$ cat config.mk
export PLATFORM = asap7
export DESIGN_NAME = pipe_ripple_adder
export DESIGN_NICKNAME = d
export VERILOG_FILES = /design/src/rtl/adder_pkg.sv /design/src/rtl/fa_cell.sv /design/src/rtl/pipe_ripple_adder.sv
export SDC_FILE = /design/constraint.sdc
export NUM_CORES = 1
export LEC_CHECK = 0
export BUFFER_PORTS_ARGS = -buffer_cell BUFx2_ASAP7_75t_R
export CAP_MARGIN = 10
export CORE_ASPECT_RATIO = 1.1
export CORE_MARGIN = 2.5
export CORE_UTILIZATION = 45
export CORNER = TC
export CTS_CLUSTER_DIAMETER = 30
export DETAILED_ROUTE_END_ITERATION = 10
export PLACE_DENSITY = 0.72
export SLEW_MARGIN = 40
export SYNTH_ARGS = -nofsm -noshare
export SYNTH_HDL_FRONTEND = slang
export SYNTH_HIERARCHICAL = 1
export SYNTH_MINIMUM_KEEP_SIZE = 0
export SYNTH_SLANG_ARGS = --single-unit
$ cat constraint.sdc
# times in ps, capacitances in fF
create_clock -name clk -period 324 [get_ports clk]
set_input_delay 16.2 -clock clk [delete_from_list [all_inputs] [get_ports clk]]
set_output_delay 16.2 -clock clk [all_outputs]
set_load 2 [all_outputs]
$ cat src/rtl/adder_pkg.sv
// adder_pkg: shared defaults and helpers for the pipelined ripple adder.
//   DEF_WIDTH  - default operand/sum width
//   DEF_STAGES - default pipeline depth
//   slice_w()  - bits handled by each stage (WIDTH / STAGES)
package adder_pkg;

    localparam int DEF_WIDTH  = 8;
    localparam int DEF_STAGES = 2;

    // Guarded against a zero stage count so elaboration reaches the
    // parameter checks in the top instead of dividing by zero here.
    function automatic int slice_w(input int width, input int stages);
        return (stages > 0) ? (width / stages) : width;
    endfunction

endpackage

$ cat src/rtl/fa_cell.sv
// fa_cell: one-bit full adder made of two half adders and an OR.
//   a, b - operand bits
//   ci   - carry in
//   s    - sum bit
//   co   - carry out
module fa_cell (
    input  logic a,
    input  logic b,
    input  logic ci,
    output logic s,
    output logic co
);
    logic hs0, hc0, hc1;

    // first half adder: a + b
    assign hs0 = a ^ b;
    assign hc0 = a & b;
    // second half adder: partial sum + ci
    assign s   = hs0 ^ ci;
    assign hc1 = hs0 & ci;

    assign co  = hc0 | hc1;
endmodule

$ cat src/rtl/pipe_ripple_adder.sv
// pipe_ripple_adder: WIDTH-bit unsigned adder split into STAGES ripple
// slices of SLICE bits each, with valid/ready handshaking on both sides.
//   clk, rst_n          - clock, async active-low reset
//   in_valid/in_ready   - input handshake for A, B, Cin
//   A, B, Cin           - operands and carry into bit 0
//   out_valid/out_ready - output handshake for Sum, Carry (and Ovf)
//   Sum, Carry          - A + B + Cin mod 2^WIDTH, carry out of the MSB
//   Ovf                 - signed overflow, only when ADDER_OVF_EN is defined
//
// Each stage register holds a WIDTH-bit word whose low bits are the sum
// slices completed so far and whose high bits are the A slices still to be
// added; the remaining B slices ride along right-justified in a separate
// register that shrinks by SLICE bits per stage.
module pipe_ripple_adder
    import adder_pkg::*;
#(
    parameter int WIDTH  = DEF_WIDTH,
    parameter int STAGES = DEF_STAGES
) (
    input  logic             clk,
    input  logic             rst_n,
    input  logic             in_valid,
    output logic             in_ready,
    input  logic [WIDTH-1:0] A,
    input  logic [WIDTH-1:0] B,
    input  logic             Cin,
    output logic             out_valid,
    input  logic             out_ready,
    output logic [WIDTH-1:0] Sum,
    output logic             Carry
`ifdef ADDER_OVF_EN
    ,
    output logic             Ovf
`endif
);
    localparam int SLICE = slice_w(WIDTH, STAGES);

    if (WIDTH < 2) begin : g_chk_width
        $error("pipe_ripple_adder: WIDTH must be >= 2");
    end
    if (STAGES < 1) begin : g_chk_stages
        $error("pipe_ripple_adder: STAGES must be >= 1");
    end
    if ((STAGES >= 1) && (WIDTH % STAGES != 0)) begin : g_chk_div
        $error("pipe_ripple_adder: WIDTH must be a multiple of STAGES");
    end

    // index 0 is the input side, index k+1 is the register of stage k
    logic [STAGES:0]            vld_pipe;
    logic [STAGES:0]            rdy;
    logic [STAGES:0]            cy_pipe;
    logic [STAGES:0][WIDTH-1:0] sa_pipe;

`ifdef ADDER_OVF_EN
    logic ovf_q;
    assign Ovf = ovf_q;
`endif

    assign vld_pipe[0] = in_valid;
    assign cy_pipe[0]  = Cin;
    assign sa_pipe[0]  = A;
    assign rdy[STAGES] = out_ready;
    assign in_ready    = rdy[0];

    assign out_valid   = vld_pipe[STAGES];
    assign Sum         = sa_pipe[STAGES];
    assign Carry       = cy_pipe[STAGES];

    for (genvar k = 0; k < STAGES; k++) begin : g_stg
        localparam int LO  = k * SLICE;
        localparam int REM = WIDTH - LO;

        logic [REM-1:0]   b_in;
        logic [SLICE:0]   c;
        logic [SLICE-1:0] s_sl;
        logic [WIDTH-1:0] sa_d;
        logic             ld;
        logic             vld_q;
        logic             cy_q;
        logic [WIDTH-1:0] sa_q;

        if (k == 0) begin : g_bin_first
            assign b_in = B;
        end else begin : g_bin_next
            assign b_in = g_stg[k-1].g_bq.b_q;
        end

        // a stage may take new data when empty or when it drains this cycle,
        // which lets bubbles collapse
        assign rdy[k] = !vld_pipe[k+1] || rdy[k+1];
        assign ld     = rdy[k] && vld_pipe[k];

        assign c[0] = cy_pipe[k];
        for (genvar i = 0; i < SLICE; i++) begin : g_fa
            fa_cell u_fa (
                .a  (sa_pipe[k][LO+i]),
                .b  (b_in[i]),
                .ci (c[i]),
                .s  (s_sl[i]),
                .co (c[i+1])
            );
        end

        always_comb begin
            sa_d             = sa_pipe[k];
            sa_d[LO +: SLICE] = s_sl;
        end

        always_ff @(posedge clk or negedge rst_n) begin
            if (!rst_n) begin
                vld_q <= 1'b0;
                cy_q  <= 1'b0;
                sa_q  <= '0;
            end else begin
                if (rdy[k]) vld_q <= vld_pipe[k];
                if (ld) begin
                    cy_q <= c[SLICE];
                    sa_q <= sa_d;
                end
            end
        end

        // B slices not yet consumed; the last stage has none left
        if (k < STAGES - 1) begin : g_bq
            logic [REM-SLICE-1:0] b_q;
            always_ff @(posedge clk or negedge rst_n) begin
                if (!rst_n)  b_q <= '0;
                else if (ld) b_q <= b_in[REM-1:SLICE];
            end
        end

`ifdef ADDER_OVF_EN
        // the MSBs of A and B are still unconsumed on entry to the last stage
        if (k == STAGES - 1) begin : g_ovf
            always_ff @(posedge clk or negedge rst_n) begin
                if (!rst_n)  ovf_q <= 1'b0;
                else if (ld) ovf_q <= (sa_pipe[k][WIDTH-1] == b_in[REM-1]) &&
                                      (s_sl[SLICE-1] != sa_pipe[k][WIDTH-1]);
            end
        end
`endif

        assign vld_pipe[k+1] = vld_q;
        assign cy_pipe[k+1]  = cy_q;
        assign sa_pipe[k+1]  = sa_q;
    end

endmodule

==> results of run 1 <==
==> flip-flops by register name (all words and copies together) (netlist names) <==
name / cells
g_stg.vld_q: 1
g_stg.g_bq.b_q: 4
out_valid: 1
Sum: 8
g_stg.cy_q: 1
Carry: 1
g_stg.sa_q: 8
==> power breakdown <==
group	internal (mW)	switching (mW)	leakage [nW]	total [mW]
Sequential	0.102	0.0112	4.29	0.113
Clock	0.0199	0.0256	0.443	0.0456
Combinational	0.0557	0.0574	10.2	0.113
Total	0.177	0.0942	14.9	0.271
==> layout by cell type, fill, tap and decap left out <==
master,count
OR3x1,6
FAx1,8
NOR2x1,14
AO21x1,6
BUFx8,1
BUFx3,4
NAND2x1,1
BUFx2,56
DFFASRHQNx1,24
TIEHIx1,24
INVx2,2
AO21x2,7
INVx3,16
OA31x2,1
AOI21x1,4
INVx1,18
NOR2x2,1
OAI21x1,1
OA21x2,9
==> cells by family after synthesis <==
| kind of cell | synth area share |
|---|---|
| AOI/OAI and AO/OA | 0.161 |
| adders and majority gates | 0.0891 |
| buffers and inverters | 0.142 |
| DFF | 0.496 |
| other | 0.00239 |
| and+or+nand+nor | 0.108 |
==> worst max-delay path, stage by stage (launching register included) <==
cell         delay (ps)
DFFASRHQNx1          66
INVx1                15
FAx1                 33
INVx3                12
FAx1                 30
INVx3                12
FAx1                 30
INVx3                12
FAx1                 60
INVx3                12
OR3x1                16
OA21x2               21
==> worst min path at each step <==
stage | from | to | slack (ps) | cells past startpoint
3_3_place_gp | rst_n | out_valid | 36 | 1
6_report | rst_n | Sum[6] | 4 | 3
2_1_floorplan | rst_n | Carry | -5 | 0
5_1_grt | rst_n | out_valid | 6 | 3
4_1_cts | rst_n | Sum[7] | 7 | 3
3_5_place_dp | rst_n | g_stg[0].g_bq.b_q[3] | 37 | 1
==> layout make-up <==
cell class,instances,share of cell area
multi-input cells,58,0.265
flip-flops and latches,24,0.367
clock buffers,4,0.0159
tie cells,24,0.0423
inverters,36,0.0835
well taps,48,0.0564
repair buffers,57,0.170
==> per-layer routing <==
| metal | global-route usage | share of wire |
|---|---|---|
| M2 | 0.0651 | 0.33 |
| M3 | 0.0653 | 0.46 |
| M4 | 0.0210 | 0.13 |
| M5 | 0.0146 | 0.072 |
| M6 | 0 | 0 |
| M7 | 0 | 0 |
==> timing repair <==
action,4_1_cts,5_1_grt
endpoints found under the setup margin,1,1
hold endpoints to repair,34,0
setup buffers,0,0
gates resized for setup,1,1
gates cloned,0,0
hold buffers,22,0
==> flow_summary.toml, run 1 <==
[placed_design]
placed_area_sq_um = 22.8
place_congestion = 0.478
dp_cells = 225
pre_cts_slack_ps = -13.5
numPortBuffers = 31
hpwl_um = 280

[sta]
slew_headroom = 0.624
tightestPinTransition_ps = 120
period_needed_ps = 334
fmax_ghz = 2.99
slew_violations = 0
rsz0062_at_grt = "yes"
hold_ws_ps = 3.70
setup_violations = 1
fin_tns_setup_ps = -10.5
fin_skew_ps = 5.55
hold_violations = 0
fin_ws_ps = -10.5
period_share = 1.03

[pwr]
power_uw = 271
power.leakage_nw = 14.9
irDropWorstVdd_uv = 2410
p_per_area_mw_per_mm2 = 10900

[clocking]
root_buffer = "BUFx2"
clock_latency_ps = 50
clockBufferDepth = 2
clk_pin_slew_worst_paths_ps = 41
cts_tree = "built"
ctsHtreeMaxLevel = 1
cts.sinks = 24
numCtsBuffers = 3

[final_layout]
seq_area_sq_um = 9.10
multi_input_area_sq_um = 6.58
num_antenna_cells = 0
fin_cells = 251
drive_above_1_share = 0.478
finalNetCount = 233
fin_area_sq_um = 24.8
fillers = 235
syn2layout_area_growth_pct = 35.3
postLayoutCoreUtil = 0.639

[route]
drc = 0
wl_per_cell_um = 1.33
first_pass_iters = 4
wirelength_m2_um = 111
wl_m3_um = 155
drt_iter0_markers = 36
drt-total-wl_um = 334
ant_nets = 0
num_vias = 1197
m4_length_um = 42
via_per_inst = 4.77

[worst_setup_path]
critPathKind = "reg2reg"
r2r-start = "g_stg[0].cy_q"
cp-end-kind = "flop"
cp_max_fo = 2
r2r_end = "Sum[7]"
cp.required_ps = 360
arrival_ps = 370
r2r_setup_slack_ps = -10
startpoint_type = "flop"
rr_worst_depth = 11
startpoint = "g_stg[0].cy_q"
endpoint = "Sum[7]"

[global_route]
overflow = 0
grt_max_degree = 27
grt_usage = 0.0338
grt_first_pass_wirelength_um = 570
grt_pass1_vias = 1184

[logic_synthesis]
ys_seq_area_frac = 0.496
yosys.area.top_type = "DFFASRHQNx1"
synth-main-ff-cell = "DFFASRHQNx1"
synth_top_area_share = 0.496
synth_commonest_cells = "24 x DFFASRHQNx1, 20 x INVx1, 16 x INVx3, 14 x NOR2x1, 9 x OA21x2"
ys_types = 19
yosysWarningCount = 40
async_reset_ff_frac = 1.00
synth_area_leaders = "DFFASRHQNx1 50%, FAx1 8.9%, NOR2x1 6.7%"
avgSynthCellArea_sq_um = 0.149
ys_ff_latch = 24
synthCells = 123
mappedNetlistArea_sq_um = 18.3
synth.most_common_cell = "DFFASRHQNx1"

[outcome]
violations = "negative setup slack"
status = "complete, but fails checks"

[die]
coreArea_sq_um = 38.8
ios = 32
die_w_um = 11.1
initial_core_util = 0.472
die_area_sq_um = 130
die_y_um = 11.7
num_rows = 24

[flow_run]
drv_cap = 0

[worst_hold_path]
hp-class = "in2async"
(Power assumes the default switching activity.)
==> inputs of run 2 (changes only) <==
--- a/config.mk
+++ b/config.mk
@@ -5,15 +5,16 @@
 export SDC_FILE = /design/constraint.sdc
 export NUM_CORES = 1
 export LEC_CHECK = 0
+export ABC_AREA = 1
 export BUFFER_PORTS_ARGS = -buffer_cell BUFx2_ASAP7_75t_R
 export CAP_MARGIN = 10
-export CORE_ASPECT_RATIO = 1.1
+export CORE_ASPECT_RATIO = 0.5
 export CORE_MARGIN = 2.5
 export CORE_UTILIZATION = 45
 export CORNER = TC
 export CTS_CLUSTER_DIAMETER = 30
 export DETAILED_ROUTE_END_ITERATION = 10
-export PLACE_DENSITY = 0.72
+export PLACE_DENSITY = 0.71
 export SLEW_MARGIN = 40
 export SYNTH_ARGS = -nofsm -noshare
 export SYNTH_HDL_FRONTEND = slang
==> flow_summary.toml, run 2 <==
[outcome]
status = "finished clean"

[worst_setup_path]
critPathKind = "reg2reg"
critical_path.max_stage_delay_ps = 65
arrival_ps = 353
cp.required_ps = 355
crit_family = "adder cells"
r2r_end = "Sum[7]"
worstPathCellList = "INVx2 -> FAx1 -> INVx3 -> FAx1 -> INVx3 -> FAx1 -> INVx3 -> FAx1 -> INVx3 -> INVx2 -> OAI21x1"
cp-end-kind = "flop"
r2r_setup_slack_ps = 2
rr_worst_depth = 11
cp_max_fo = 2
startpoint_type = "flop"
r2r-start = "g_stg[0].g_bq.b_q[0]"
crit_slowest_cell = "DFFASRHQNx1"
critPathBufInv = 6

[die]
die_w_um = 14.8
ios = 32
die_area_sq_um = 147
num_rows = 17
coreArea_sq_um = 44.9
die_y_um = 9.92
initial_core_util = 0.485

[placed_design]
placed_area_sq_um = 25.6
hpwl_um = 311
dp_cells = 236
place_congestion = 0.524
numPortBuffers = 31
pre_cts_slack_ps = -3.12

[final_layout]
fin_cells = 262
finalNetCount = 259
fin_area_sq_um = 27.6
num_antenna_cells = 0
layout_commonest_cell = "BUFx2"
drive_above_1_share = 0.447
syn2layout_area_growth_pct = 27.1
final_cell_mix = "55 x BUFx2, 31 x OAI21x1, 27 x INVx1"

[global_route]
overflow = 0
grt_pass1_vias = 1342
grt_max_degree = 25
grt_first_pass_wirelength_um = 632
grt_usage = 0.0323

[pwr]
irDropWorstVdd_uv = 3210
power.leakage_nw = 16.9
pwr-share-clk = 0.126
p_per_area_mw_per_mm2 = 9930
seqPwrFrac = 0.385
p_int_uw = 159
p_comb_frac = 0.489
p_sw_uw = 115
switching_share = 0.420

[logic_synthesis]
synth_commonest_cells = "31 x INVx1, 31 x OAI21x1, 24 x DFFASRHQNx1, 20 x NAND2x2, 16 x INVx3"
ys_types = 17
yosysWarningCount = 40
ys_ff_latch = 24
synth_area_leaders = "DFFASRHQNx1 42%, OAI21x1 17%, NAND2x2 13%"
async_reset_ff_frac = 1.00
avgSynthCellArea_sq_um = 0.145
synthCells = 150
ys_seq_area_frac = 0.419
mappedNetlistArea_sq_um = 21.7
synth_top_area_share = 0.419
yosys.area.top_type = "DFFASRHQNx1"
synth-main-ff-cell = "DFFASRHQNx1"

[route]
drt_iter0_markers = 14
wl_per_cell_um = 1.38
via_per_inst = 5.11
first_pass_iters = 2
num_vias = 1338
drc = 0
ant_nets = 0
drt-total-wl_um = 361

[sta]
hold_violations = 0
tightestPinTransition_ps = 108
fin_skew_ps = 6.36
slew_violations = 0
rsz0062_at_grt = "yes"
fmax_ghz = 3.11
hold_ws_ps = 1.58
setup_violations = 0
slew_headroom = 0.661
period_needed_ps = 322
period_share = 0.994
fin_ws_ps = 2.04

[clocking]
clock_latency_ps = 49
cts_tree = "built"
root_buffer = "BUFx2"
cts.sinks = 24
numCtsBuffers = 3
clk_pin_slew_worst_paths_ps = 41
clockBufferDepth = 2
ctsHtreeMaxLevel = 1

[flow_run]
drv_cap = 0

[worst_hold_path]
hp-class = "in2async"
==> run 2: cell count changes in the layout (fill, tap and decap cells not counted), sizes merged, moves of 3 or more <==
cell	previous run	this run
AO21	13	3
OR3	6	0
NOR2	15	1
OAI21	1	31
AOI21	4	1
INV	36	48
OA21	9	0
NAND2	1	26
==> run 2: cell type report <==
type,count,area (sq um)
well taps,34,0.991
repair buffers,58,4.32
tie cells,24,1.05
flip-flops and latches,24,9.10
clock buffers,3,0.219
inverters,48,2.64
multi-input cells,71,9.32
fillers,266,17.2
==> run 2: kinds of logic (layout without fill, tap and decap cells) <==
kind of cell | Yosys count | after routing | share of synthesized area
buffers and inverters | 54 | 109 | 0.151
flip-flops | 24 | 24 | 0.419
adder cells (fa/ha/maj) | 8 | 8 | 0.0751
AO/OA/AOI/OAI | 35 | 35 | 0.184
AND/OR/NAND/NOR | 28 | 28 | 0.170
other | 1 | 24 | 0.00201
==> run 2: per-stage QoR <==
stage | util | power, mW | setup TNS [ps]
global route | 0.616 | 0.286 | -9.85
detailed placement | 0.572 | 0.238 | -3.12
CTS | 0.616 | 0.277 | -3.28
global placement | 0.572 | 0.236 | 0
finish | 0.616 | 0.274 | 0
floorplan | - | 0.211 | 0
==> run 2: layer usage <==
layer	global-route usage	wire, um	share of wire	up-vias
M7	0	0	0	-
M6	0	0	0	0
M5	0.0111	17	0.047	0
M4	0.0215	45	0.12	17
M3	0.0584	166	0.46	60
M2	0.0674	131	0.36	714
M1	-	-	-	547
==> run 2: worst reg2reg max path, stage by stage, from the launching register on <==
cell and delay, ps:
DFFASRHQNx1 65, INVx2 14, FAx1 34, INVx3 12, FAx1 31, INVx3 12, FAx1 30, INVx3 13
FAx1 61, INVx3 14, INVx2 8, OAI21x1 11
==> run 2: how the worst max path moves through the flow <==
stage	from	end	slack, ps	cells after the start
2_1_floorplan	g_stg[0].g_bq.b_q[0]	Sum[7]	11	11
3_3_place_gp	g_stg[0].g_bq.b_q[0]	Sum[7]	0.9	11
3_5_place_dp	g_stg[0].g_bq.b_q[0]	Sum[7]	-3	11
4_1_cts	g_stg[0].sa_q[4]	Sum[7]	-3	11
5_1_grt	g_stg[0].g_bq.b_q[0]	Sum[7]	-10	11
6_report	g_stg[0].g_bq.b_q[0]	Sum[7]	2	11
==> run 2: power by group through the flow <==
stage	clock [mW]	sequential [mW]	combinational, mW
global route	0.0368	0.107	0.143
CTS	0.0350	0.106	0.136
floorplan	0	0.107	0.103
detailed placement	0	0.108	0.130
finish	0.0345	0.106	0.134
global placement	0	0.108	0.129
==> run 2: what timing repair did <==
item	in CTS	in global routing
pin swaps	4	3
setup endpoints to repair	1	1
endpoints found under the hold margin	34	0
hold buffers	21	0
gates resized for setup	4	0
setup buffers	2	0
==> inputs of run 3 (changes only) <==
--- a/config.mk
+++ b/config.mk
@@ -6,6 +6,7 @@
 export NUM_CORES = 1
 export LEC_CHECK = 0
 export ABC_AREA = 1
+export ABC_CLOCK_PERIOD_IN_PS = 324
 export BUFFER_PORTS_ARGS = -buffer_cell BUFx2_ASAP7_75t_R
 export CAP_MARGIN = 10
 export CORE_ASPECT_RATIO = 0.5
@@ -14,6 +15,7 @@
 export CORNER = TC
 export CTS_CLUSTER_DIAMETER = 30
 export DETAILED_ROUTE_END_ITERATION = 10
+export MAX_ROUTING_LAYER = M5
 export PLACE_DENSITY = 0.71
 export SLEW_MARGIN = 40
 export SYNTH_ARGS = -nofsm -noshare
==> flow_summary.toml, run 3 (synthesized netlist as in run 2, its figures left out) <==
[worst_setup_path]
arrival_ps = 352
startpoint_type = "flop"
cp-end-kind = "flop"
cp_max_fo = 2
critPathKind = "reg2reg"
rr_worst_depth = 11
cp.required_ps = 353

[route]
ant_nets = 0
drt_iter0_markers = 15
wl_per_cell_um = 1.38
first_pass_iters = 2
drc = 0
drt-total-wl_um = 361
num_vias = 1306
via_per_inst = 4.98

[global_route]
grt_pass1_vias = 1347
grt_usage = 0.0420
grt_max_degree = 25
grt_first_pass_wirelength_um = 635
overflow = 0

[sta]
period_needed_ps = 323
slew_headroom = 0.670
hold_violations = 0
tightestPinTransition_ps = 106
fmax_ghz = 3.10
fin_skew_ps = 5.78
hold_ws_ps = 2.63
rsz0062_at_grt = "yes"
fin_tns_setup_ps = 0
slew_violations = 0
period_share = 0.997
setup_violations = 0

[outcome]
status = "finished clean"

[final_layout]
layout_commonest_cell = "BUFx2"
postLayoutCoreUtil = 0.616
fin_area_sq_um = 27.6
drive_above_1_share = 0.447
finalNetCount = 259
syn2layout_area_growth_pct = 27.1
num_antenna_cells = 0
final_cell_mix = "55 x BUFx2, 31 x OAI21x1, 27 x INVx1"

[pwr]
switching_share = 0.418
irDropWorstVdd_uv = 3120
power.leakage_nw = 16.9
p_sw_uw = 114
p_per_area_mw_per_mm2 = 9890
p_comb_frac = 0.490
pwr-share-clk = 0.122
p_int_uw = 159
seqPwrFrac = 0.387

[die]
die_y_um = 9.92
ios = 32
coreArea_sq_um = 44.9
die_area_sq_um = 147
die_w_um = 14.8
initial_core_util = 0.485
num_rows = 17

[placed_design]
numPortBuffers = 31
placed_area_sq_um = 25.6
place_congestion = 0.566
hpwl_um = 310

[clocking]
numCtsBuffers = 3
clockBufferDepth = 2
cts.sinks = 24
cts_tree = "built"
clock_latency_ps = 48
ctsHtreeMaxLevel = 1
clk_pin_slew_worst_paths_ps = 38
root_buffer = "BUFx2"

[worst_hold_path]
hp-class = "in2async"

[flow_run]
drv_cap = 0
-- run 3: cell counts in the layout (fill, tap and decap cells not counted) --
Identical to the previous run, type by type.
-- run 3: layout make-up --
class / count / area, sq um
Fill cell: 264 / 17.2
Multi-Input combinational cell: 71 / 9.32
Sequential cell: 24 / 9.10
Timing Repair Buffer: 58 / 4.32
Inverter: 48 / 2.64
Tie cell: 24 / 1.05
Tap cell: 34 / 0.991
Clock buffer: 3 / 0.219
-- run 3: critical path: stages (launching register included) --
cell	delay, ps
DFFASRHQNx1	65
INVx2	14
FAx1	33
INVx3	12
FAx1	30
INVx3	12
FAx1	30
INVx3	13
FAx1	62
INVx3	14
INVx2	8
OAI21x1	11
-- run 3: per-layer routing --
layer  GRT usage  up-vias  wire length, um
M1             -      547                -
M2        0.0645      686              122
M3        0.0610       58              169
M4        0.0235       15               54
M5       0.00912        0               14
M6             -        0                0
M7             -        -                0
-- run 3: metrics by stage --
step | setup slack (ps) | instances | power [mW]
floorplan | 11.3 | 173 | 0.211
global placement | 0.876 | 236 | 0.236
detailed placement | -4.37 | 236 | 0.238
CTS | -4.80 | 262 | 0.277
global route | -11.1 | 262 | 0.286
finish | 1.12 | 262 | 0.273
-- run 3: final timing paths --
kind / from / to / slack (ps)
min in group clk: out_ready / out_valid / 7
max in group asynchronous: rst_n / g_stg[0].sa_q[4] / 286
max reg2reg: g_stg[0].g_bq.b_q[0] / Sum[7] / 1
min reg2reg: g_stg[0].sa_q[3] / Sum[3] / 46
min: rst_n / out_valid / 3
max: g_stg[0].g_bq.b_q[0] / Sum[7] / 1
-- run 3: what timing repair did --
action | in CTS | in global routing
pin swaps | 4 | 3
hold buffers | 21 | 0
setup buffers | 2 | 0
hold endpoints to repair | 34 | 0
resized for setup | 4 | 0
setup endpoints to repair | 1 | 1
-- run 3: power by group through the flow --
| stage | Clock [mW] | Combinational [mW] | Sequential (mW) |
|---|---|---|---|
| global route | 0.0361 | 0.143 | 0.107 |
| floorplan | 0 | 0.103 | 0.107 |
| global placement | 0 | 0.129 | 0.108 |
| detailed placement | 0 | 0.130 | 0.108 |
| finish | 0.0334 | 0.134 | 0.106 |
| CTS | 0.0349 | 0.137 | 0.106 |
